===== config.mk =====
export PLATFORM = ihp-sg13g2
export DESIGN_NAME = mac_array_engine
export DESIGN_NICKNAME = d
export VERILOG_FILES = /design/src/rtl/mac_array_pkg.sv /design/src/rtl/mac_lane.sv /design/src/rtl/mac_array_engine.sv
export SDC_FILE = /design/constraint.sdc
export NUM_CORES = 2
export LEC_CHECK = 0
export BUFFER_PORTS_ARGS = -buffer_cell sg13g2_buf_2
export CAP_MARGIN = 20
export CORE_MARGIN = 25
export CORE_UTILIZATION = 60
export CTS_CLUSTER_DIAMETER = 50
export DETAILED_ROUTE_END_ITERATION = 7
export HOLD_SLACK_MARGIN = 0.02
export PLACE_DENSITY = 0.79
export SKIP_CTS_REPAIR_TIMING = 1
export SLEW_MARGIN = 30
export SYNTH_ARGS = -nofsm -noshare
export SYNTH_HDL_FRONTEND = slang
export SYNTH_SLANG_ARGS = --single-unit
export TNS_END_PERCENT = 20

===== constraint.sdc =====
create_clock -name clk -period 5.29 [get_ports clk]
set_clock_uncertainty 0.1 [all_clocks]
set_input_delay 0 -clock clk [delete_from_list [all_inputs] [get_ports clk]]
set_output_delay 0 -clock clk [all_outputs]
set_load 0.1 [all_outputs]

===== src/rtl/mac_array_pkg.sv =====
// Shared types and width helpers for the MAC array engine and its lanes.
package mac_array_pkg;

    typedef enum logic [2:0] {
        ST_IDLE,
        ST_LOAD_FILT,
        ST_COMPUTE,
        ST_OUTPUT,
        ST_FINISH
    } state_t;

    function automatic int clog2(input int v);
        int r;
        r = 0;
        for (int i = 0; i < 31; i++) begin
            if ((1 << i) < v) r = i + 1;
        end
        return r;
    endfunction

    // Accumulator width: full product plus headroom for summing K products.
    function automatic int acc_width(input int dw, input int k);
        return 2 * dw + clog2(k);
    endfunction

    function automatic int idx_width(input int k);
        return (k > 1) ? clog2(k) : 1;
    endfunction

endpackage


===== src/rtl/mac_lane.sv =====
// One MAC lane: K-entry signed weight file plus a full-width signed accumulator.
module mac_lane
    import mac_array_pkg::*;
#(
    parameter int DW = 8,
    parameter int K  = 16
) (
    input  logic                                 clk,
    input  logic                                 rst_n,
    input  logic                                 w_we,
    input  logic [idx_width(K)-1:0]              w_idx,
    input  logic [DW-1:0]                        w_data,
    input  logic                                 x_vld,
    input  logic                                 x_first,
    input  logic [DW-1:0]                        x,
    output logic signed [acc_width(DW, K)-1:0]   acc
);
    localparam int ACCW = acc_width(DW, K);

    logic signed [DW-1:0]   w [K];
    logic signed [2*DW-1:0] prod;

    assign prod = $signed(x) * w[w_idx];

    always_ff @(posedge clk or negedge rst_n) begin
        if (!rst_n) begin
            for (int k = 0; k < K; k++) w[k] <= '0;
        end else if (w_we) begin
            w[w_idx] <= w_data;
        end
    end

    // Tap 0 reloads the accumulator so no separate clear cycle is needed per window.
    always_ff @(posedge clk or negedge rst_n) begin
        if (!rst_n) begin
            acc <= '0;
        end else if (x_vld) begin
            acc <= x_first ? ACCW'(prod) : acc + ACCW'(prod);
        end
    end

endmodule


===== src/rtl/mac_array_engine.sv =====
// P-lane MAC engine: loads K taps of per-lane weights, then streams n_win windows of
// broadcast samples. Define MAC_ARRAY_RELU_EN to clamp negative lane results to 0.
module mac_array_engine
    import mac_array_pkg::*;
#(
    parameter int P  = 4,
    parameter int DW = 8,
    parameter int AW = 9,
    parameter int K  = 16
) (
    input  logic                           clk,
    input  logic                           rst_n,
    input  logic                           start,
    input  logic [AW-1:0]                  filt_base,
    input  logic [AW-1:0]                  ifm_base,
    input  logic [AW-1:0]                  out_base,
    input  logic [3:0]                     stride,
    input  logic [AW-1:0]                  n_win,
    output logic                           mem_rd_en,
    output logic [AW-1:0]                  mem_rd_addr,
    input  logic [P*DW-1:0]                mem_rd_data,
    output logic                           out_valid,
    output logic [AW-1:0]                  out_addr,
    output logic [P*acc_width(DW, K)-1:0]  out_data,
    input  logic                           out_ready,
    output logic                           busy,
    output logic                           done,
    output state_t                         dbg_state
);
    localparam int ACCW = acc_width(DW, K);
    localparam int TW   = idx_width(K);

    state_t          state;
    logic [TW-1:0]   cnt;
    logic            rd_vld_q;
    logic            rd_filt_q;
    logic [TW-1:0]   rd_tap_q;
    logic [AW-1:0]   ifm_q;
    logic [AW-1:0]   out_base_q;
    logic [3:0]      stride_q;
    logic [AW-1:0]   n_win_q;
    logic [AW-1:0]   win_addr;
    logic [AW-1:0]   win_n;
    logic            last_cap;

    assign busy      = (state != ST_IDLE);
    assign dbg_state = state;
    assign last_cap  = rd_vld_q && (rd_tap_q == TW'(K - 1));

    // Output handshake: out_valid rises with out_addr/out_data settled and holds them
    // unchanged until out_ready; a result transfers on every edge where both are high.
    always_ff @(posedge clk or negedge rst_n) begin
        if (!rst_n) begin
            state       <= ST_IDLE;
            cnt         <= '0;
            mem_rd_en   <= 1'b0;
            mem_rd_addr <= '0;
            rd_vld_q    <= 1'b0;
            rd_filt_q   <= 1'b0;
            rd_tap_q    <= '0;
            ifm_q       <= '0;
            out_base_q  <= '0;
            stride_q    <= '0;
            n_win_q     <= '0;
            win_addr    <= '0;
            win_n       <= '0;
            out_valid   <= 1'b0;
            out_addr    <= '0;
            done        <= 1'b0;
        end else begin
            rd_vld_q  <= mem_rd_en;
            rd_filt_q <= (state == ST_LOAD_FILT);
            rd_tap_q  <= cnt;
            done      <= 1'b0;
            // Burst issue: K back-to-back reads from wherever the burst was started.
            if (mem_rd_en) begin
                if (cnt == TW'(K - 1)) begin
                    mem_rd_en <= 1'b0;
                end else begin
                    cnt         <= cnt + TW'(1);
                    mem_rd_addr <= mem_rd_addr + AW'(1);
                end
            end
            case (state)
                ST_IDLE: begin
                    if (start) begin
                        ifm_q       <= ifm_base;
                        out_base_q  <= out_base;
                        stride_q    <= stride;
                        n_win_q     <= n_win;
                        state       <= ST_LOAD_FILT;
                        mem_rd_en   <= 1'b1;
                        mem_rd_addr <= filt_base;
                        cnt         <= '0;
                    end
                end
                ST_LOAD_FILT: begin
                    if (last_cap) begin
                        if (n_win_q == '0) begin
                            state <= ST_FINISH;
                            done  <= 1'b1;
                        end else begin
                            state       <= ST_COMPUTE;
                            mem_rd_en   <= 1'b1;
                            mem_rd_addr <= ifm_q;
                            cnt         <= '0;
                            win_addr    <= ifm_q;
                            win_n       <= '0;
                        end
                    end
                end
                ST_COMPUTE: begin
                    if (last_cap) begin
                        state     <= ST_OUTPUT;
                        out_valid <= 1'b1;
                        out_addr  <= out_base_q + win_n;
                    end
                end
                ST_OUTPUT: begin
                    if (out_ready) begin
                        out_valid <= 1'b0;
                        if (win_n + AW'(1) == n_win_q) begin
                            state <= ST_FINISH;
                            done  <= 1'b1;
                        end else begin
                            state       <= ST_COMPUTE;
                            win_n       <= win_n + AW'(1);
                            win_addr    <= win_addr + AW'(stride_q);
                            mem_rd_en   <= 1'b1;
                            mem_rd_addr <= win_addr + AW'(stride_q);
                            cnt         <= '0;
                        end
                    end
                end
                ST_FINISH: state <= ST_IDLE;
                default:   state <= ST_IDLE;
            endcase
        end
    end

    for (genvar i = 0; i < P; i++) begin : g_lane
        logic signed [ACCW-1:0] acc;

        mac_lane #(.DW(DW), .K(K)) u_lane (
            .clk     (clk),
            .rst_n   (rst_n),
            .w_we    (rd_vld_q && rd_filt_q),
            .w_idx   (rd_tap_q),
            .w_data  (mem_rd_data[i*DW +: DW]),
            .x_vld   (rd_vld_q && !rd_filt_q),
            .x_first (rd_tap_q == '0),
            .x       (mem_rd_data[DW-1:0]),
            .acc     (acc)
        );

`ifdef MAC_ARRAY_RELU_EN
        assign out_data[i*ACCW +: ACCW] = acc[ACCW-1] ? '0 : acc;
`else
        assign out_data[i*ACCW +: ACCW] = acc;
`endif
    end

endmodule


* Word-level counts from Yosys, hierarchy flattened
Index checks and enable logic that the tools add are counted.
** Word-level totals
- Register bits after elaboration :: 675
- Output and inout port bits :: 105
** Operators by class
- Reductions and logical operators :: 16
- Bitwise gates (word level) :: 1
- Equal/unequal tests :: 12
- Add/subtract/negate cells :: 9
- Order comparisons :: 2
- $mul :: 4
- Muxes and demuxes :: 71
** Operators by type and width (count)
- 128-bit bitwise mux :: 4
- 9-bit 2-to-1 mux :: 15
- 8-bit binary-select mux with 4-bit select :: 4
- 20-bit by 16-bit adder with 20-bit output :: 4
- 20-bit 2-to-1 mux :: 4
- 8-bit 2-to-1 mux :: 9
- 8-bit by 8-bit multiplier with 16-bit output :: 4
- 9-bit one-hot mux with 2 select lines :: 2
- 8-bit demux with 4-bit select :: 1
- 4-bit 2-to-1 mux :: 7
- 9-bit one-hot mux with 3 select lines :: 1
- 9-bit by 1-bit adder with 9-bit output, second input constant :: 2
- 3-bit 2-to-1 mux :: 6
- 1-bit 2-to-1 mux :: 13
- 2-bit != test, second input constant :: 6
- 3-bit one-hot mux with 4 select lines :: 1
- 4-bit one-hot mux with 3 select lines :: 1
- 9-bit by 4-bit adder with 9-bit output :: 1
- 9-bit adder :: 1
- 9-bit == test :: 1
- 9-bit zero test :: 1
- 4-bit == test, second input constant :: 2
- 3-bit by 2-bit == test with 1-bit output, second input constant :: 2
- 5-bit >= comparator, second input constant :: 1
- 16 further kinds :: 22

* Longest topological paths before layout
- Depth in word-level cells :: 7
- Gate-level depth with buffers :: 40

* Hierarchy
From an unflattened synthesis, not the netlist that was laid out.
** Unflattened totals
- Cells, all modules :: 6330
- Area total of the unflattened synthesis :: 96797.2 sq um
** Modules (own cells, without submodules)
- mac_lane (g_lane[0].u_lane ...) :: area an instance 21635.2 sq um, instances 3, cells each 1427
- mac_lane (g_lane[3].u_lane) :: area an instance 22861.9 sq um, instances 1, cells each 1511
- mac_array_engine :: area an instance 9029.6 sq um, instances 1, cells each 538

* Worst setup path after synthesis
Ideal clock, no wire load.
- Kind :: flip-flop to flip-flop
- Start :: register rd_tap_q[0]
- End :: register g_lane[2].u_lane.acc[15]
- Buffers on the path :: 15
- Data required time :: 5057 ps
- Cell stages (with the launch flop) :: 41
- Setup slack :: 875 ps
- Library setup time :: 133 ps
- Arrival :: 4182 ps
- Cell sequence :: dfrbpq_1 > buf_16 > buf_16 > buf_8 > mux4_1 > mux4_1 > buf_8 > and2_1 > buf_1 > and2_1 > buf_1 > a221oi_1 > buf_1 > nand2b_1 > a21o_1 > or2_1 > buf_1 > nand4_1 > [5 not listed] > a21o_1 > a22oi_1 > buf_2 > nor2_1 > o21ai_1 > buf_4 > o21ai_1 > nor3_1 > buf_2 > o21ai_1 > nor3_2 > nand2_1 > buf_4 > nand2_1 > buf_4 > mux2_1 > o21ai_1 > a22oi_1
** Between the ends
- Longest elaborated chain between the ends :: 7
- Elaborated cells between the ends (all ways) :: 8
- Those cells by class :: add/sub: 1; mul: 1; mux: 4; bitwise: 1; reduce/logical: 1
** RTL lines
- from (decl) :: RTL line mac_array_engine.sv:37 : logic [TW-1:0] rd_tap_q;
- from (signal assigned) :: RTL line mac_array_engine.sv:73 : rd_tap_q <= cnt;
- 4-bit inverter with 5-bit output (not written as such) :: RTL line mac_lane.sv:23 : assign prod = $signed(x) * w[w_idx];
- 8-bit binary-select mux with 4-bit select :: RTL line mac_lane.sv:23
- 8-bit 2-to-1 mux (not written as such) (2 in a row) :: RTL line mac_lane.sv:23
- 8-bit by 8-bit multiplier with 16-bit output :: RTL line mac_lane.sv:23
- 20-bit by 16-bit adder with 20-bit output :: RTL line mac_lane.sv:38 : acc <= x_first ? ACCW'(prod) : acc + ACCW'(prod);
- 20-bit 2-to-1 mux * :: RTL line mac_lane.sv:38
- to (signal assigned) :: RTL line mac_lane.sv:38
- to (decl) :: RTL line mac_lane.sv:16 : output logic signed [acc_width(DW, K)-1:0] acc
Mark *: on every way between the ends. The rest lies on a longest branch, timed or not. The select of a mux whose other input is x is not followed.
A chain may end at the register's enable or synchronous reset.

* Worst setup path after layout
- Start :: register rd_tap_q[0]
- End :: register g_lane[1].u_lane.acc[3]
** Between the ends
- Longest elaborated chain between the ends :: 7
- Elaborated cells between the ends (all ways) :: 8
- Those cells by class :: add/sub: 1; mul: 1; mux: 4; bitwise: 1; reduce/logical: 1
** RTL lines (RTL line)
- 4-bit inverter with 5-bit output (not written as such) :: mac_lane.sv:23
- 8-bit binary-select mux with 4-bit select :: mac_lane.sv:23
- 8-bit 2-to-1 mux (not written as such) (2 in a row) :: mac_lane.sv:23
- 8-bit by 8-bit multiplier with 16-bit output :: mac_lane.sv:23
- 20-bit by 16-bit adder with 20-bit output :: mac_lane.sv:38
- 20-bit 2-to-1 mux * :: mac_lane.sv:38
- to (signal assigned) :: mac_lane.sv:38
- to (decl) :: mac_lane.sv:16
Marks and branches as above.

==> reports/results.ini <==
[status]
status=complete, but fails checks
violations=max-fanout violations, negative setup slack

[floorplan]
io_pins=181
num_rows=104
dieArea_um2=198000
initial_core_util_pct=60.5
core_area_um2=155000
die_w_um=445
dieHeight_um=445
taps=0

[worst_setup_path]
path_depth=53
reg2reg_depth=53
cp_data_required_time_ps=5410
worstReg2RegStart=rd_tap_q[0]
start_kind=register
arrival_ps=5560
reg2reg_to=g_lane[1].u_lane.acc[3]
cp_slowest_stage_delay_ps=310
critPathBufInv=44
critPathMaxFanout=7
critical_path_class=register to register
slowest_stage=mux4_1
cp-end-kind=register
rrSetupSlack_ps=-150
cp_common_cell=buf_1
critPathTopFamily=buffers and inverters

[sta]
fin_crit_sh_pct=103
worst_pin_slew_ps=775
fmax_mhz=184
hold_violations=0
hold_slack_ps=97.1
layout_setup_ws_ps=-150
slew_headroom_pct=69.1
drv_fanout=1
finalSetupViolCount=1
rsz0062_at_grt=yes
period_needed_ps=5440
slew_viol_final=0

[power]
total_power_mw=35.4
intPower_mw=21.1
pwr-share-seq_pct=24.9
vdd_drop_max_mv=11.7
power.density_nw_per_um2=345
switching_share_pct=40.3
p_leak_nw=4040
clockPowerShare_pct=16.1
power_frac_comb_pct=59.0
p_sw_mw=14.3

[logic_synthesis]
netlist_area_um2=93800
ys_warn_count=1
synth_seq_area_share_pct=35.3
synth_cell_types=41
ys.flop_type=dfrbpq_1
yosys.area.top_type_share_pct=35.3
syn-num-nets=5944
synth_area_leaders=dfrbpq_1, mux2_1, mux4_1
syn_area_per_cell_um2=16.0
synth_top_cell_by_area=dfrbpq_1
synth_cells=5868
synth_seq_cells=675

[cts]
root_buffer=buf_16
htree_levels=4
clk_pin_slew_ps=30
clock_sinks=675
cts_tree=done
clk_latency_ps=360
clockBufferDepth=3
cts-buffers-inserted=118

[hold_path]
worstHoldPathType=input port to register
hold_path_depth=3
holdCritStartpoint=n_win[4]
hold_path_end=n_win_q[4]

[route]
wirelength_um=215000
drc_errors=0
drt-pass1-iter-count=7
via_count=46000
post_drt_wl_per_cell_um=33.5
viasPerCell=7.18
drtAntennaViolNets=0
drtIter0Drc=3589

[finish]
final_nets=6431
num_antenna_cells=0
area_delta_synth_final_pct=9.52
drive_above_1_share_pct=8.96
fin_area_um2=103000

[global_route]
grt_max_degree=17
grt_pass1_wl_um=311000
antenna_found_initial=1
grt_pass1_vias=42900
gr-total-overflow=0
grt_usage_pct=13.1

[run]
cap_violations=0

[placement]
place_area_um2=92400
hpwl_um=156000
pre_cts_ws_ps=-181
numPortBuffers=180
gp_congestion=0.551

worst max-delay path by stage:
stage	start	endpoint	slack, ps
floorplan	rd_tap_q[0]	g_lane[2].u_lane.acc[15]	880
global placement	rd_tap_q[0]	g_lane[3].u_lane.acc[17]	-60
detailed placement	rd_tap_q[0]	g_lane[3].u_lane.acc[17]	-180
CTS	rd_tap_q[0]	g_lane[3].u_lane.acc[17]	-260
global route	rd_tap_q[0]	g_lane[1].u_lane.acc[3]	-440
finish	rd_tap_q[0]	g_lane[1].u_lane.acc[3]	-150
through the flow:
stage	utilization [%]	instances	TNS [ps]
2_1_floorplan	-	5868	0
5_1_grt	66.2	6405	-2010
6_report	66.2	6405	-150
3_3_place_gp	59.6	5922	-98.3
4_1_cts	63.8	6092	-2290
3_5_place_dp	59.6	5922	-987
logic make-up (layout without fill, tap and decap cells):
logic type / after synthesis / count (layout) / synth area share, %
AND/OR/NAND/NOR: 1757 / 1757 / 16.5
AO/OA/AOI/OAI: 1204 / 1204 / 13.1
buffers and inverters: 961 / 1498 / 9.56
multiplexers: 842 / 842 / 18.9
flip-flops: 675 / 675 / 35.3
XOR/XNOR: 429 / 429 / 6.64
placed cells by master, fill, tap and decap left out, drive strengths merged, types with 28 or more instances in the layout:
master	instances
buf	1197
mux2	718
dfrbpq	675
nand2	521
o21ai	464
nor2	376
a21oi	342
xnor2	311
inv	207
nand3	163
a22oi	163
and2	127
mux4	124
a21o	124
xor2	118
a221oi	111
nor3	100
dlygate4sd3	94
nand2b	83
or2	68
nand4	68
and3	53
nor2b	50
nor4	39
and4	31
or4	28
synthesized netlist by cell type, drive strengths merged (118+ instances only):
library cell  instances
inv                 184
a21o                124
dfrbpq              675
xnor2               311
buf                 777
nand3               163
nor2                376
o21ai               464
mux2                718
a21oi               342
a22oi               163
mux4                124
and2                127
nand2               521
xor2                118
worst register-to-register path, delay by kind of cell (launching register included):
family / cells / stage delay, ps
AND/OR/NAND/NOR: 3 / 430
buffers and inverters: 44 / 3530
AO/OA/AOI/OAI: 2 / 130
multiplexers: 2 / 560
flip-flops: 1 / 240
XOR/XNOR: 2 / 340
power by group through the flow:
stage               logic [mW]  registers [mW]  clock network (mW)
floorplan                 16.3            9.67                   0
global placement          18.5            8.80                   0
detailed placement        19.0            8.83                   0
CTS                       19.1            8.79                5.67
global route              22.6            8.89                5.87
finish                    20.9            8.81                5.70
per-layer routing:
layer	wire [µm]	GRT usage, %	share of wire (%)	up-vias
Metal2	106000	32.0	49	21700
Metal5	65	0.0481	0.030	-
Metal3	93400	20.8	43	2157
Metal1	-	-	-	22100
Metal4	15400	0.842	7.2	18
cell type report:
class                   count  area, µm²
clock buffers             147       6450
clock inverters            23        171
fillers                  7082      52400
inverters                 184       1020
multi-input cells        4232      51900
flip-flops and latches    675      33100
repair buffers           1144      10000
registers in the layout, indices dropped and copies added, names as in the netlist, 3 cells and up:
| name | flops |
|---|---|
| win_n | 9 |
| g_lane.u_lane.w | 512 |
| mem_rd_addr | 9 |
| cnt | 4 |
| n_win_q | 9 |
| ifm_q | 9 |
| out_addr | 9 |
| g_lane.u_lane.acc | 80 |
| rd_tap_q | 4 |
| stride_q | 4 |
| dbg_state | 3 |
| win_addr | 9 |
| out_base_q | 9 |
(Power assumes the default switching activity.)
